### src/rtl/lcv_mul_acc_pipe.sv
// Three-stage signed multiply-accumulate engine with LOAD/CLEAR/MSU ops,
// optional saturation, sticky overflow and valid/ready flow control.
module lcv_mul_acc_pipe #(
    parameter int A_WIDTH   = 16,
    parameter int B_WIDTH   = 16,
    parameter int ACC_WIDTH = 40,
    parameter bit SATURATE  = 1'b1
) (
    input  logic                        clk,
    input  logic                        rst,
    input  logic                        inp_valid,
    output logic                        inp_ready,
    input  logic signed [A_WIDTH-1:0]   inp_a,
    input  logic signed [B_WIDTH-1:0]   inp_b,
    input  logic signed [ACC_WIDTH-1:0] inp_c,
    input  logic [1:0]                  inp_op,
    input  logic                        inp_last,
    output logic                        outp_valid,
    input  logic                        outp_ready,
    output logic signed [ACC_WIDTH-1:0] outp_data,
    output logic                        outp_last,
    output logic                        outp_ovf,
    output logic                        outp_ovf_sticky
);

    localparam int P_WIDTH = A_WIDTH + B_WIDTH;
    localparam int N_WIDTH = ACC_WIDTH + 2;

    typedef enum logic [1:0] {
        OP_MAC   = 2'd0,
        OP_MSU   = 2'd1,
        OP_LOAD  = 2'd2,
        OP_CLEAR = 2'd3
    } op_e;

    if (ACC_WIDTH < P_WIDTH) begin : g_width_check
        $error("lcv_mul_acc_pipe: ACC_WIDTH must be >= A_WIDTH + B_WIDTH");
    end

    logic                        en;
    logic                        s1_valid, s1_last;
    logic signed [A_WIDTH-1:0]   s1_a;
    logic signed [B_WIDTH-1:0]   s1_b;
    logic signed [ACC_WIDTH-1:0] s1_c;
    op_e                         s1_op;

    logic                        s2_valid, s2_last;
    logic signed [N_WIDTH-1:0]   s2_t;
    op_e                         s2_op;

    logic signed [ACC_WIDTH-1:0] acc;
    logic signed [P_WIDTH-1:0]   prod;
    logic signed [N_WIDTH-1:0]   t_next, acc_ext, n;
    logic [2:0]                  n_top;
    logic                        ovf, sticky_next;
    logic signed [ACC_WIDTH-1:0] result;

    // One enable freezes the whole pipe, so a stalled beat is never lost or duplicated.
    assign en        = !outp_valid || outp_ready;
    assign inp_ready = en;

    // The accumulator is the output register; keeping it only in stage 3 lets
    // back-to-back beats chain without bubbles.
    assign outp_data = acc;

    assign prod    = s1_a * s1_b;
    assign t_next  = {{(N_WIDTH-P_WIDTH){prod[P_WIDTH-1]}}, prod}
                   + {{2{s1_c[ACC_WIDTH-1]}}, s1_c};
    assign acc_ext = {{2{acc[ACC_WIDTH-1]}}, acc};

    always_comb begin
        // NOTE: default first so every path assigns n; otherwise a latch is inferred.
        n = '0;
        case (s2_op)
            OP_MAC:   n = acc_ext + s2_t;
            OP_MSU:   n = acc_ext - s2_t;
            OP_LOAD:  n = s2_t;
            OP_CLEAR: n = '0;
            default:  n = '0;
        endcase
    end

    // n fits in ACC_WIDTH bits only when its top three bits are all equal.
    assign n_top = n[N_WIDTH-1:ACC_WIDTH-1];
    assign ovf   = !((n_top == 3'b000) || (n_top == 3'b111));

    always_comb begin
        result = n[ACC_WIDTH-1:0];
        if (ovf && SATURATE) begin
            result = n[N_WIDTH-1] ? {1'b1, {(ACC_WIDTH-1){1'b0}}}
                                  : {1'b0, {(ACC_WIDTH-1){1'b1}}};
        end
    end

    always_comb begin
        sticky_next = outp_ovf_sticky | ovf;
        case (s2_op)
            OP_LOAD:  sticky_next = ovf;
            OP_CLEAR: sticky_next = 1'b0;
            default:  sticky_next = outp_ovf_sticky | ovf;
        endcase
    end

    // NOTE: non-blocking assignments so every stage samples the pre-edge value of the one before.
    always_ff @(posedge clk or posedge rst) begin
        if (rst) begin
            s1_valid        <= 1'b0;
            s1_last         <= 1'b0;
            s1_a            <= '0;
            s1_b            <= '0;
            s1_c            <= '0;
            s1_op           <= OP_MAC;
            s2_valid        <= 1'b0;
            s2_last         <= 1'b0;
            s2_t            <= '0;
            s2_op           <= OP_MAC;
            acc             <= '0;
            outp_valid      <= 1'b0;
            outp_last       <= 1'b0;
            outp_ovf        <= 1'b0;
            outp_ovf_sticky <= 1'b0;
        end else if (en) begin
            s1_valid   <= inp_valid;
            s1_last    <= inp_last;
            s1_a       <= inp_a;
            s1_b       <= inp_b;
            s1_c       <= inp_c;
            s1_op      <= op_e'(inp_op);

            s2_valid   <= s1_valid;
            s2_last    <= s1_last;
            s2_t       <= t_next;
            s2_op      <= s1_op;

            outp_valid <= s2_valid;
            if (s2_valid) begin
                acc             <= result;
                outp_ovf        <= ovf;
                outp_last       <= s2_last;
                outp_ovf_sticky <= sticky_next;
            end
        end
    end

endmodule

### config.mk
export PLATFORM = asap7
export DESIGN_NAME = lcv_mul_acc_pipe
export DESIGN_NICKNAME = d
export VERILOG_FILES = /design/src/rtl/lcv_mul_acc_pipe.sv
export SDC_FILE = /design/constraint.sdc
export NUM_CORES = 1
export LEC_CHECK = 0
export BUFFER_PORTS_ARGS = -buffer_cell BUFx3_ASAP7_75t_R
export CAP_MARGIN = 5
export CORE_UTILIZATION = 58
export CORNER = TC
export DETAILED_ROUTE_END_ITERATION = 10
export HOLD_SLACK_MARGIN = 5.0
export PLACE_DENSITY = 0.81
export SYNTH_ARGS = -nofsm -noshare
export SYNTH_HDL_FRONTEND = slang
export SYNTH_SLANG_ARGS = --single-unit
### constraint.sdc
# times in ps, capacitances in fF
create_clock -name clk -period 980 [get_ports clk]
set_input_delay 196 -clock clk [delete_from_list [all_inputs] [get_ports clk]]
set_output_delay 196 -clock clk [all_outputs]
set_load 10 [all_outputs]
==> results of run 1 <==
[worst max-delay path, cell delays in order (launching register included)]
cell,delay [ps]
DFFASRHQNx1_ASAP7_75t_R,100
BUFx3_ASAP7_75t_R,48
NOR2x1_ASAP7_75t_R,21
FAx1_ASAP7_75t_R,50
INVx1_ASAP7_75t_R,22
FAx1_ASAP7_75t_R,71
NOR2x1_ASAP7_75t_R,27
FAx1_ASAP7_75t_R,51
INVx1_ASAP7_75t_R,21
FAx1_ASAP7_75t_R,44
INVx1_ASAP7_75t_R,21
FAx1_ASAP7_75t_R,97
XOR2x2_ASAP7_75t_R,58
NAND2x1_ASAP7_75t_R,12
AO221x1_ASAP7_75t_R,42
AO221x1_ASAP7_75t_R,47
OA21x2_ASAP7_75t_R,33
OA21x2_ASAP7_75t_R,29
OR5x1_ASAP7_75t_R,38
OA211x2_ASAP7_75t_R,37
XNOR2x2_ASAP7_75t_R,29
OA21x2_ASAP7_75t_R,20
[layout make-up]
type	count	area, sq um	area share
Multi-Input combinational cell	2039	252	0.667
Sequential cell	165	62.5	0.165
Inverter	588	25.8	0.0682
Timing Repair Buffer	189	16.9	0.0446
Tie cell	165	7.22	0.0191
Clock buffer	17	5.31	0.0140
Tap cell	182	5.31	0.0140
Clock inverter	15	3.05	0.00805
[state kept, by name, indices dropped and copies added, names as in the netlist]
name and cells:
outp_data 40, outp_last 1, outp_ovf 1, outp_ovf_sticky 1, outp_valid 1, s1_a 16, s1_b 16, s1_c 40
s1_last 1, s1_op 2, s1_valid 1, s2_last 1, s2_op 2, s2_t 41, s2_valid 1
[stage by stage]
step / hold WS, ps / std cells / TNS [ps]
floorplan: 58.2 / 3116 / -14.3
global placement: 59.4 / 3316 / -24.5
detailed placement: 60.6 / 3316 / -121
CTS: 52.8 / 3353 / 0
global route: 56.1 / 3360 / 0
finish: 52.3 / 3360 / 0
[how the worst max path moves through the flow]
stage / start / end / slack [ps] / cells past startpoint
2_1_floorplan: s1_b[2] / s2_t[39] / -10 / 23
3_3_place_gp: s1_b[1] / s2_t[39] / -14 / 21
3_5_place_dp: s1_b[1] / s2_t[39] / -36 / 21
4_1_cts: s1_b[6] / s2_t[31] / 18 / 21
5_1_grt: s1_b[6] / s2_t[31] / 2 / 24
6_report: s1_b[6] / s2_t[31] / 32 / 21
[placed cells by master (no fill, tap or decap), types with 4 or more instances in the layout]
cell type and n:
AND2x2_ASAP7_75t_R 120, AND3x1_ASAP7_75t_R 57, AND4x1_ASAP7_75t_R 34, AND5x1_ASAP7_75t_R 9
AO211x2_ASAP7_75t_R 4, AO21x1_ASAP7_75t_R 173, AO221x1_ASAP7_75t_R 23, AO22x1_ASAP7_75t_R 23
AO31x2_ASAP7_75t_R 6, AO32x1_ASAP7_75t_R 18, AOI211x1_ASAP7_75t_R 6, AOI21x1_ASAP7_75t_R 18
AOI221x1_ASAP7_75t_R 5, BUFx16f_ASAP7_75t_R 16, BUFx3_ASAP7_75t_R 184, BUFx6f_ASAP7_75t_R 4
DFFASRHQNx1_ASAP7_75t_R 165, FAx1_ASAP7_75t_R 300, INVx1_ASAP7_75t_R 586, INVx4_ASAP7_75t_R 4
INVx6_ASAP7_75t_R 4, MAJx2_ASAP7_75t_R 82, NAND2x1_ASAP7_75t_R 92, NOR2x1_ASAP7_75t_R 335
NOR3x1_ASAP7_75t_R 5, OA211x2_ASAP7_75t_R 68, OA21x2_ASAP7_75t_R 89, OA22x2_ASAP7_75t_R 5
OA31x2_ASAP7_75t_R 6, OAI21x1_ASAP7_75t_R 20, OAI22x1_ASAP7_75t_R 6, OR2x2_ASAP7_75t_R 121
OR3x1_ASAP7_75t_R 82, OR4x1_ASAP7_75t_R 20, TIEHIx1_ASAP7_75t_R 165, XNOR2x2_ASAP7_75t_R 216
XOR2x2_ASAP7_75t_R 78
[metal layers]
layer / GRT usage / share of wire / wire length [um] / up-vias
M7: 0 / 0 / 0 / -
M6: 0 / 0.00095 / 7 / 0
M5: 0.0226 / 0.023 / 170 / 4
M4: 0.0379 / 0.14 / 1010 / 176
M3: 0.267 / 0.51 / 3760 / 1957
M2: 0.298 / 0.33 / 2390 / 14085
M1: - / - / - / 8867
[timing repair]
item	4_1_cts	5_1_grt
pin swaps	2	3
setup buffers	5	7
setup endpoints to repair	6	6
[kinds of logic after synthesis]
kind of cell,count (synthesis),synth area share
adder cells (fa/ha/maj),382,0.204
flip-flops,165,0.177
buffers and inverters,747,0.107
other,1,0.000124
XOR/XNOR,295,0.134
AO/OA/AOI/OAI,478,0.152
AND/OR/NAND/NOR,884,0.225
==> insert_results.sql, run 1 <==
INSERT INTO impl_metrics (metric_group, metric, value, unit) VALUES
('run_status', 'status', 'finished, final reports clean', ''),
('cells_and_area', 'area_delta_synth_final', '7.32', '%'),
('setup_path', 'critical_path.max_fanout', '11', ''),
('die', 'floorplan.io_pins', '124', ''),
('clock_network', 'htreeDepth', '4', ''),
('routing', 'drcViolationCount', '0', ''),
('timing', 'slew-limit-headroom', '0.117', ''),
('timing', 'final_period_minus_worst_setup_slack', '948', 'ps'),
('routing', 'routed_wirelength', '7340', 'um'),
('clock_network', 'tritoncts', 'built', ''),
('cells_and_area', 'final_cell_area', '379', 'sq um'),
('routing', 'route.detailed.vias_per_inst', '7.47', ''),
('synth', 'synthMostInstantiatedCell', 'INVx1_ASAP7_75t_R', ''),
('synth', 'ys.warnings.count', '1', ''),
('synth', 'netlist_top_cells_count', '588 x INVx1_ASAP7_75t_R, 336 x NOR2x1_ASAP7_75t_R, 300 x FAx1_ASAP7_75t_R, 216 x XNOR2x2_ASAP7_75t_R, 173 x AO21x1_ASAP7_75t_R', ''),
('cells_and_area', 'diodes', '0', ''),
('die', 'fp.dieArea', '711', 'sq um'),
('place', 'globalplace.congestion', '0.629', ''),
('grt', 'first_global_vias', '23504', ''),
('place', 'port-buffer-count', '123', ''),
('routing', 'ant_nets', '0', ''),
('cells_and_area', 'finalNetCount', '3544', ''),
('synth', 'async_flop_share', '1.00', ''),
('routing', 'routed_wire_length_per_instance', '2.18', 'um'),
('grt', 'grt_usage', '0.128', ''),
('cells_and_area', 'fill_cells', '2970', ''),
('synth', 'synth_sequential_area_ratio', '0.177', ''),
('die', 'core', '605', 'sq um'),
('timing', 'final_hold_viol_count', '0', ''),
('setup_path', 'worst-endpoint-required', '1044', 'ps'),
('synth', 'syn_avg_cell_area', '0.119', 'sq um'),
('setup_path', 'worst_r2r_startpoint', 's1_b[6]', ''),
('timing', 'rsz0062_at_grt', 'false', ''),
('cells_and_area', 'drive_above_1_share', '0.323', ''),
('place', 'hpwlAfterDp', '5900', 'um'),
('timing', 'timing_worst_slew_pin_value', '283', 'ps'),
('clock_network', 'cts_sinks', '165', ''),
('timing', 'period_share', '0.967', ''),
('routing', 'drtPass1Iterations', '4', ''),
('hold_path', 'timing.hold.worst_endpoint', 's2_last', ''),
('die', 'initial_core_util', '0.583', ''),
('setup_path', 'critPathCaptureType', 'register', ''),
('timing', 'timing.final.max_slew_violations', '0', ''),
('synth', 'synthTopCellsByArea', 'DFFASRHQNx1_ASAP7_75t_R 18%, FAx1_ASAP7_75t_R 17%, XNOR2x2_ASAP7_75t_R 9.8%', ''),
('setup_path', 'cp.arrival', '1012', 'ps'),
('hold_path', 'min_path_cells', '1', ''),
('place', 'detailed_place.area', '369', 'sq um'),
('grt', 'gr-total-overflow', '0', ''),
('clock_network', 'cts_buffers', '17', ''),
('setup_path', 'critPathKind', 'register to register', ''),
('die', 'die_y', '26.7', 'um'),
('hold_path', 'type_of_the_tightest_min_delay_check', 'register to register', ''),
('cells_and_area', 'layout.core_utilization', '0.626', ''),
('synth', 'synthDominantCellAreaShare', '0.177', ''),
('hold_path', 'hold_path.startpoint', 's1_last', ''),
('synth', 'synthFlopType', 'DFFASRHQNx1_ASAP7_75t_R', ''),
('synth', 'synth_seq_cells', '165', ''),
('clock_network', 'worstSkewPairLatency', '87', 'ps'),
('synth', 'post_syn_instances', '2952', ''),
('grt', 'grt_pass1_wl', '11800', 'um'),
('clock_network', 'clock_pin_slew_of_the_registers_on_the_worst_case_setup_and_hold_paths', '16', 'ps'),
('routing', 'detailedRoute.firstIterationViolations', '674', ''),
('die', 'rows', '91', ''),
('clock_network', 'max-clock-path-buffers', '2', ''),
('timing', 'max_clock_freq', '1050', 'MHz'),
('clock_network', 'cts.hold.buffers_added', '0', ''),
('job', 'timing.max_cap.violations', '0', ''),
('routing', 'vias', '25089', ''),
('die', 'die_w', '26.7', 'um'),
('clock_network', 'post_cts.resized_instances', '0', ''),
('clock_network', 'clock_tree.root_cell', 'BUFx8_ASAP7_75t_R', ''),
('setup_path', 'r2r-end', 's2_t[31]', ''),
('timing', 'finalSetupViolations', '0', ''),
('timing', 'fin_worst_skew', '10.3', 'ps'),
('synth', 'synth.lib_cells_used.distinct', '47', ''),
('synth', 'synth.largest_area_cell', 'DFFASRHQNx1_ASAP7_75t_R', ''),
('synth', 'syn_area', '353', 'sq um'),
('setup_path', 'setup.worst_path.start_class', 'register', ''),
('setup_path', 'reg2reg_depth', '21', ''),
('setup_path', 'worst-r2r-setup-slack', '32', 'ps'),
('place', 'place_ws', '-36.4', 'ps'),
('timing', 'setup_slack', '32.1', 'ps'),
('grt', 'largest_net_degree_at_the_start_of_global_routing', '94', '');
Power of run 1 is not shown: default switching activity piles up to over one toggle a cycle in this logic, so the estimate is an artifact.
==> run 2, diff against run 1 <==
--- a/config.mk
+++ b/config.mk
@@ -7,7 +7,7 @@
 export LEC_CHECK = 0
 export BUFFER_PORTS_ARGS = -buffer_cell BUFx3_ASAP7_75t_R
 export CAP_MARGIN = 5
-export CORE_UTILIZATION = 58
+export CORE_UTILIZATION = 61
 export CORNER = TC
 export DETAILED_ROUTE_END_ITERATION = 10
 export HOLD_SLACK_MARGIN = 5.0
==> constraint.sdc (replaced) <==
# times in ps, capacitances in fF
create_clock -name clk -period 1175 [get_ports clk]
set_input_delay 235 -clock clk [delete_from_list [all_inputs] [get_ports clk]]
set_output_delay 235 -clock clk [all_outputs]
set_load 2 [all_outputs]
==> run 2 against run 1 <==
Against the previous run:
- final cell count is 1.3% lower
- register-to-register slack improved by 120 ps
- worst hold slack improved by 7.5 ps
- flip-flop and latch count stayed put
- maximum frequency shrank 7.2%
- global-route usage increased by 0.44 points
- clock skew rose by 1.5 ps
- largest cell class unchanged
==> insert_results.sql, run 2 (synthesis results as in run 1) <==
INSERT INTO impl_metrics (metric_group, metric, value, unit) VALUES
('run_status', 'status', 'finished, final reports clean', ''),
('cells_and_area', 'drive_above_1_share', '0.315', ''),
('cells_and_area', 'diodes', '0', ''),
('routing', 'route.m3.wl', '3690', 'um'),
('timing', 'final_hold_viol_count', '0', ''),
('timing', 'slew-limit-headroom', '0.209', ''),
('setup_path', 'crit_chain', 'XNOR2x2 -> XNOR2x2 -> OR2x2 -> OA21x2 -> OA21x2 -> NOR2x1 -> FAx1 -> BUFx3 -> FAx1 -> FAx1 -> INVx1 -> FAx1 -> XOR2x2 -> NAND2x1 -> OA21x2 -> MAJx2 -> MAJx2 -> OAI21x1 -> AO21x1 -> AO21x1 -> XNOR2x2 -> AO21x1', ''),
('setup_path', 'crit_family', 'adder cells', ''),
('place', 'place_ws', '157', 'ps'),
('timing', 'timing.final.max_slew_violations', '0', ''),
('clock_network', 'htreeDepth', '4', ''),
('clock_network', 'max-clock-path-buffers', '2', ''),
('cells_and_area', 'fill_cells', '2869', ''),
('grt', 'gr-total-overflow', '0', ''),
('routing', 'route.detailed.vias_per_inst', '7.48', ''),
('clock_network', 'cts_sinks', '165', ''),
('timing', 'fin_worst_skew', '11.8', 'ps'),
('routing', 'routed_wire_length_per_instance', '2.19', 'um'),
('clock_network', 'cts.hold.buffers_added', '0', ''),
('timing', 'finalSetupViolations', '0', ''),
('setup_path', 'reg2reg_depth', '22', ''),
('setup_path', 'setup.worst_path.start_class', 'register', ''),
('cells_and_area', 'area_delta_synth_final', '6.22', '%'),
('die', 'core', '570', 'sq um'),
('timing', 'max_clock_freq', '978', 'MHz'),
('grt', 'grt_pass1_wl', '11700', 'um'),
('setup_path', 'critical_path.max_fanout', '9', ''),
('setup_path', 'worst_r2r_startpoint', 's1_b[1]', ''),
('routing', 'vias', '24815', ''),
('hold_path', 'type_of_the_tightest_min_delay_check', 'register to register', ''),
('clock_network', 'clock_tree.root_cell', 'BUFx8_ASAP7_75t_R', ''),
('timing', 'timing_worst_slew_pin_value', '253', 'ps'),
('place', 'hpwlAfterDp', '5850', 'um'),
('routing', 'detailedRoute.firstIterationViolations', '716', ''),
('routing', 'routed_wirelength', '7260', 'um'),
('grt', 'largest_net_degree_at_the_start_of_global_routing', '93', ''),
('die', 'die_y', '26.0', 'um'),
('cells_and_area', 'instances_no_fill', '3316', ''),
('place', 'post-place-cells', '3284', ''),
('setup_path', 'critical_path.n_buffers_inverters', '2', ''),
('setup_path', 'critPathCaptureType', 'register', ''),
('routing', 'routed-wl-m4', '1040', 'um'),
('timing', 'hold-worst-slack', '59.9', 'ps'),
('cells_and_area', 'largest_reg_flops', '41', ''),
('setup_path', 'cp.arrival', '1097', 'ps'),
('clock_network', 'cts_buffers', '17', ''),
('hold_path', 'min_path_cells', '1', ''),
('grt', 'grt_usage', '0.132', ''),
('place', 'globalplace.congestion', '0.610', ''),
('die', 'initial_core_util', '0.619', ''),
('setup_path', 'worst-r2r-setup-slack', '153', 'ps'),
('die', 'floorplan.io_pins', '124', ''),
('setup_path', 'cell_type_of_the_slowest_stage_on_the_worst_timing_path', 'FAx1_ASAP7_75t_R', ''),
('setup_path', 'max_stage_delay', '176', 'ps'),
('timing', 'setup_slack', '153', 'ps'),
('clock_network', 'tritoncts', 'built', ''),
('die', 'die_w', '26.0', 'um'),
('timing', 'final_period_minus_worst_setup_slack', '1022', 'ps'),
('hold_path', 'timing.hold.worst_endpoint', 's2_valid', ''),
('clock_network', 'post_cts.resized_instances', '0', ''),
('routing', 'ant_nets', '0', ''),
('timing', 'rsz0062_at_grt', 'false', ''),
('timing', 'tns', '0', 'ps'),
('cells_and_area', 'top_library_cells_by_usage_in_the_layout_fill_and_taps_aside', '586 x INVx1_ASAP7_75t_R, 336 x NOR2x1_ASAP7_75t_R, 300 x FAx1_ASAP7_75t_R', ''),
('clock_network', 'clock_pin_slew_of_the_registers_on_the_worst_case_setup_and_hold_paths', '15', 'ps'),
('routing', 'drtPass1Iterations', '5', ''),
('place', 'port-buffer-count', '123', ''),
('setup_path', 'worst-endpoint-required', '1250', 'ps'),
('die', 'fp.dieArea', '678', 'sq um'),
('clock_network', 'worstSkewPairLatency', '89', 'ps'),
('setup_path', 'r2r-end', 's2_t[39]', ''),
('setup_path', 'critPathKind', 'register to register', ''),
('timing', 'period_share', '0.870', ''),
('hold_path', 'hold_path.startpoint', 's1_valid', ''),
('clock_network', 'post-cts-setup-buffers', '0', ''),
('cells_and_area', 'finalNetCount', '3506', ''),
('cells_and_area', 'commonest_non_fill_non_tap_cell_in_the_layout', 'INVx1_ASAP7_75t_R', ''),
('setup_path', 'crit_path_frequent_cell', 'FAx1_ASAP7_75t_R', ''),
('routing', 'drcViolationCount', '0', ''),
('cells_and_area', 'registers.top_by_ff_count', 's2_t', ''),
('routing', 'wirelength_m2', '2390', 'um'),
('job', 'timing.max_cap.violations', '0', ''),
('grt', 'first_global_vias', '23381', ''),
('die', 'rows', '88', '');
## run 2: cell types whose count changed in the layout (fill, tap and decap cells not counted), moves of 2 or more
cell	change
BUFx3_ASAP7_75t_R	-36
BUFx8_ASAP7_75t_R	+3
INVx6_ASAP7_75t_R	-3
CKINVDCx10_ASAP7_75t_R	-2
## run 2: area by class of cell
cell class                 instances  area [sq um]  area share
inverter                         588          25.8      0.0689
tie                              165          7.22      0.0193
clock buffer                      20          5.83      0.0156
timing repair buffer             151          13.4      0.0357
clock inverter                    12          2.39     0.00638
tap                              176          5.13      0.0137
multi-input combinational       2039           252       0.674
sequential                       165          62.5       0.167
## run 2: worst max-delay path by stage
stage                     startpoint        to  slack [ps]  depth (start not counted)
final                        s1_b[1]  s2_t[39]         153                         22
after global routing         s1_a[2]  s2_t[39]         116                         20
after global placement       s1_b[1]  s2_t[39]         181                         22
after CTS                    s1_b[1]  s2_t[39]         145                         22
after detailed placement     s1_b[1]  s2_t[39]         157                         22
after floorplan              s1_b[2]  s2_t[39]         125                         23
## run 2: through the flow
step                      instance area [sq um]   util
after global placement                      366  0.643
after floorplan                             360      -
final                                       375  0.658
after CTS                                   375  0.658
after global routing                        375  0.658
after detailed placement                    366  0.643
## run 2: worst reg2reg max path: stages, from the launching register on
cell                     delay (ps)
DFFASRHQNx1_ASAP7_75t_R          61
XNOR2x2_ASAP7_75t_R              42
XNOR2x2_ASAP7_75t_R              30
OR2x2_ASAP7_75t_R                34
OA21x2_ASAP7_75t_R               28
OA21x2_ASAP7_75t_R               22
NOR2x1_ASAP7_75t_R               58
FAx1_ASAP7_75t_R                182
BUFx3_ASAP7_75t_R                38
FAx1_ASAP7_75t_R                 70
FAx1_ASAP7_75t_R                 40
INVx1_ASAP7_75t_R                21
FAx1_ASAP7_75t_R                105
XOR2x2_ASAP7_75t_R               65
NAND2x1_ASAP7_75t_R              12
OA21x2_ASAP7_75t_R               27
MAJx2_ASAP7_75t_R                29
MAJx2_ASAP7_75t_R                30
OAI21x1_ASAP7_75t_R               9
AO21x1_ASAP7_75t_R               26
AO21x1_ASAP7_75t_R               24
XNOR2x2_ASAP7_75t_R              35
AO21x1_ASAP7_75t_R               20
## run 2: routing by layer
metal  GRT usage  vias up
M1             -     8795
M2         0.313    13945
M3         0.273     1916
M4        0.0375      157
M5        0.0236        2
M6             0        0
M7             0        -
Power of run 2 is left out for the same reason.
==> run 3, diff against run 2 <==
--- a/config.mk
+++ b/config.mk
@@ -12,6 +12,7 @@
 export DETAILED_ROUTE_END_ITERATION = 10
 export HOLD_SLACK_MARGIN = 5.0
 export PLACE_DENSITY = 0.81
+export RECOVER_POWER = 50
 export SYNTH_ARGS = -nofsm -noshare
 export SYNTH_HDL_FRONTEND = slang
 export SYNTH_SLANG_ARGS = --single-unit
==> run 3 against run 2 <==
Against the previous run:
- global-route usage did not move
- utilization barely moved
- final cell count did not move
- non-clock buffer count is the same
- first-iteration DRC count fell by 5.9%
- wire length rose by 0.25%
- the run now ends with max-capacitance violations, max-slew violations unresolved
- clock skew fell by 1.5 ps
- maximum frequency hardly changed
- die area is the same
- sequential share of layout area is essentially flat
==> insert_results.sql, run 3 (synthesis results as in run 1) <==
INSERT INTO impl_metrics (metric_group, metric, value, unit) VALUES
('cells_and_area', 'drive_above_1_share', '0.314', ''),
('setup_path', 'critPathKind', 'register to register', ''),
('cells_and_area', 'top_library_cells_by_usage_in_the_layout_fill_and_taps_aside', '588 x INVx1_ASAP7_75t_R, 336 x NOR2x1_ASAP7_75t_R, 300 x FAx1_ASAP7_75t_R', ''),
('die', 'core', '570', 'sq um'),
('routing', 'drcViolationCount', '0', ''),
('clock_network', 'clock_pin_slew_of_the_registers_on_the_worst_case_setup_and_hold_paths', '15', 'ps'),
('timing', 'finalSetupViolations', '0', ''),
('cells_and_area', 'registers.top_by_ff_count', 's2_t', ''),
('clock_network', 'worstSkewPairLatency', '88', 'ps'),
('grt', 'grt_usage', '0.132', ''),
('clock_network', 'htreeDepth', '4', ''),
('setup_path', 'critical_path.max_fanout', '9', ''),
('timing', 'slew-limit-headroom', '-0.693', ''),
('timing', 'final_hold_viol_count', '0', ''),
('setup_path', 'crit_path_frequent_cell', 'FAx1_ASAP7_75t_R', ''),
('cells_and_area', 'area.sequential', '62.5', 'sq um'),
('die', 'floorplan.io_pins', '124', ''),
('timing', 'period_share', '0.869', ''),
('routing', 'ant_nets', '0', ''),
('setup_path', 'worst_r2r_startpoint', 's1_b[1]', ''),
('clock_network', 'post_cts.resized_instances', '0', ''),
('clock_network', 'post-cts-setup-buffers', '0', ''),
('hold_path', 'type_of_the_tightest_min_delay_check', 'register to register', ''),
('setup_path', 'critical_path.n_buffers_inverters', '2', ''),
('die', 'initial_core_util', '0.619', ''),
('setup_path', 'reg2reg_depth', '22', ''),
('job', 'timing.max_cap.violations', '1', ''),
('hold_path', 'min_path_cells', '1', ''),
('hold_path', 'timing.hold.worst_endpoint', 's2_valid', ''),
('cells_and_area', 'area_delta_synth_final', '6.17', '%'),
('setup_path', 'r2r-end', 's2_t[39]', ''),
('setup_path', 'max_stage_delay', '177', 'ps'),
('clock_network', 'cts.hold.buffers_added', '0', ''),
('setup_path', 'cp.arrival', '1097', 'ps'),
('run_status', 'status', 'finished with violations', ''),
('cells_and_area', 'finalNetCount', '3506', ''),
('place', 'detailed_place.area', '366', 'sq um'),
('place', 'globalplace.congestion', '0.610', ''),
('hold_path', 'hold_path.startpoint', 's1_valid', ''),
('clock_network', 'cts_sinks', '165', ''),
('cells_and_area', 'commonest_non_fill_non_tap_cell_in_the_layout', 'INVx1_ASAP7_75t_R', ''),
('clock_network', 'max-clock-path-buffers', '2', ''),
('grt', 'first_global_vias', '23381', ''),
('setup_path', 'cell_type_of_the_slowest_stage_on_the_worst_timing_path', 'FAx1_ASAP7_75t_R', ''),
('timing', 'timing.final.max_slew_violations', '183', ''),
('routing', 'routed_wirelength', '7280', 'um'),
('cells_and_area', 'diodes', '0', ''),
('die', 'fp.dieArea', '678', 'sq um'),
('routing', 'detailedRoute.firstIterationViolations', '674', ''),
('clock_network', 'tritoncts', 'built', ''),
('setup_path', 'worst-endpoint-required', '1250', 'ps'),
('timing', 'rsz0062_at_grt', 'false', ''),
('timing', 'fin_worst_skew', '10.3', 'ps'),
('timing', 'final_period_minus_worst_setup_slack', '1021', 'ps'),
('setup_path', 'worst-r2r-setup-slack', '154', 'ps'),
('setup_path', 'crit_chain', 'XNOR2x2 -> XNOR2x2 -> OR2x2 -> OA21x2 -> OA21x2 -> NOR2x1 -> FAx1 -> BUFx3 -> FAx1 -> FAx1 -> INVx1 -> FAx1 -> XOR2x2 -> NAND2x1 -> OA21x2 -> MAJx2 -> MAJx2 -> OAI21x1 -> AO21x1 -> AO21x1 -> XNOR2x2 -> AO21x1', ''),
('setup_path', 'crit_family', 'adder cells', ''),
('clock_network', 'cts_buffers', '17', ''),
('routing', 'route.detailed.vias_per_inst', '7.53', ''),
('cells_and_area', 'multiInputGateArea', '252', 'sq um'),
('grt', 'largest_net_degree_at_the_start_of_global_routing', '93', ''),
('grt', 'grt_pass1_wl', '11700', 'um'),
('timing', 'timing_worst_slew_pin_value', '542', 'ps'),
('cells_and_area', 'largest_reg_flops', '41', ''),
('timing', 'tns', '0', 'ps'),
('die', 'die_w', '26.0', 'um'),
('run_status', 'failed_checks', 'max-capacitance violations, max-slew violations', ''),
('cells_and_area', 'fill_cells', '2872', ''),
('routing', 'drtPass1Iterations', '6', ''),
('place', 'hpwlAfterDp', '5850', 'um'),
('clock_network', 'clock_tree.root_cell', 'BUFx8_ASAP7_75t_R', ''),
('routing', 'vias', '24983', ''),
('timing', 'max_clock_freq', '979', 'MHz'),
('setup_path', 'setup.worst_path.start_class', 'register', ''),
('setup_path', 'critPathCaptureType', 'register', ''),
('place', 'port-buffer-count', '123', ''),
('cells_and_area', 'final_cell_area', '374', 'sq um'),
('routing', 'routed_wire_length_per_instance', '2.19', 'um'),
('grt', 'gr-total-overflow', '0', ''),
('die', 'rows', '88', ''),
('die', 'die_y', '26.0', 'um');
## run 3: cell types whose count changed in the layout (fill, tap and decap cells not counted)
cell and delta:
BUFx2_ASAP7_75t_R +4, INVx1_ASAP7_75t_R +2, BUFx6f_ASAP7_75t_R -1, INVx4_ASAP7_75t_R -2
BUFx3_ASAP7_75t_R -3
## run 3: routing by layer
| layer | wire, um | vias to the layer above | track usage |
|---|---|---|---|
| M5 | 136 | 4 | 0.0236 |
| M3 | 3710 | 1886 | 0.273 |
| M1 | - | 8797 | - |
| M2 | 2400 | 14119 | 0.313 |
| M4 | 1030 | 177 | 0.0375 |
| M6 | 3 | 0 | 0 |
| M7 | 0 | - | 0 |
## run 3: worst max path at each step
stage,startpoint,endpoint,slack (ps),depth (start not counted)
5_1_grt,s1_a[2],s2_t[39],116,20
2_1_floorplan,s1_b[2],s2_t[39],125,23
6_report,s1_b[1],s2_t[39],154,22
4_1_cts,s1_b[1],s2_t[39],145,22
3_5_place_dp,s1_b[1],s2_t[39],157,22
3_3_place_gp,s1_b[1],s2_t[39],181,22
## run 3: area by class of cell
cell class                 count  area share
clock inverter                12     0.00639
sequential                   165       0.167
inverter                     588      0.0687
clock buffer                  20      0.0156
tie                          165      0.0193
tap                          176      0.0137
multi-input combinational   2039       0.674
timing repair buffer         151      0.0354
## run 3: stage by stage
step	hold WS, ps	setup slack (ps)	instances	util
detailed placement	60.4	157	3284	0.643
global route	61.3	116	3316	0.657
finish	59.8	154	3316	0.657
global placement	59.6	181	3284	0.643
CTS	60.2	145	3316	0.658
floorplan	58.2	125	3116	-
## run 3: worst register-to-register path, stage delays in order, from the launching register on
cell	delay (ps)
DFFASRHQNx1_ASAP7_75t_R	61
XNOR2x2_ASAP7_75t_R	42
XNOR2x2_ASAP7_75t_R	29
OR2x2_ASAP7_75t_R	34
OA21x2_ASAP7_75t_R	29
OA21x2_ASAP7_75t_R	22
NOR2x1_ASAP7_75t_R	58
FAx1_ASAP7_75t_R	182
BUFx3_ASAP7_75t_R	38
FAx1_ASAP7_75t_R	70
FAx1_ASAP7_75t_R	40
INVx1_ASAP7_75t_R	21
FAx1_ASAP7_75t_R	105
XOR2x2_ASAP7_75t_R	65
NAND2x1_ASAP7_75t_R	12
OA21x2_ASAP7_75t_R	27
MAJx2_ASAP7_75t_R	29
MAJx2_ASAP7_75t_R	30
OAI21x1_ASAP7_75t_R	9
AO21x1_ASAP7_75t_R	26
AO21x1_ASAP7_75t_R	24
XNOR2x2_ASAP7_75t_R	35
AO21x1_ASAP7_75t_R	20
Power of run 3 is left out for the same reason.
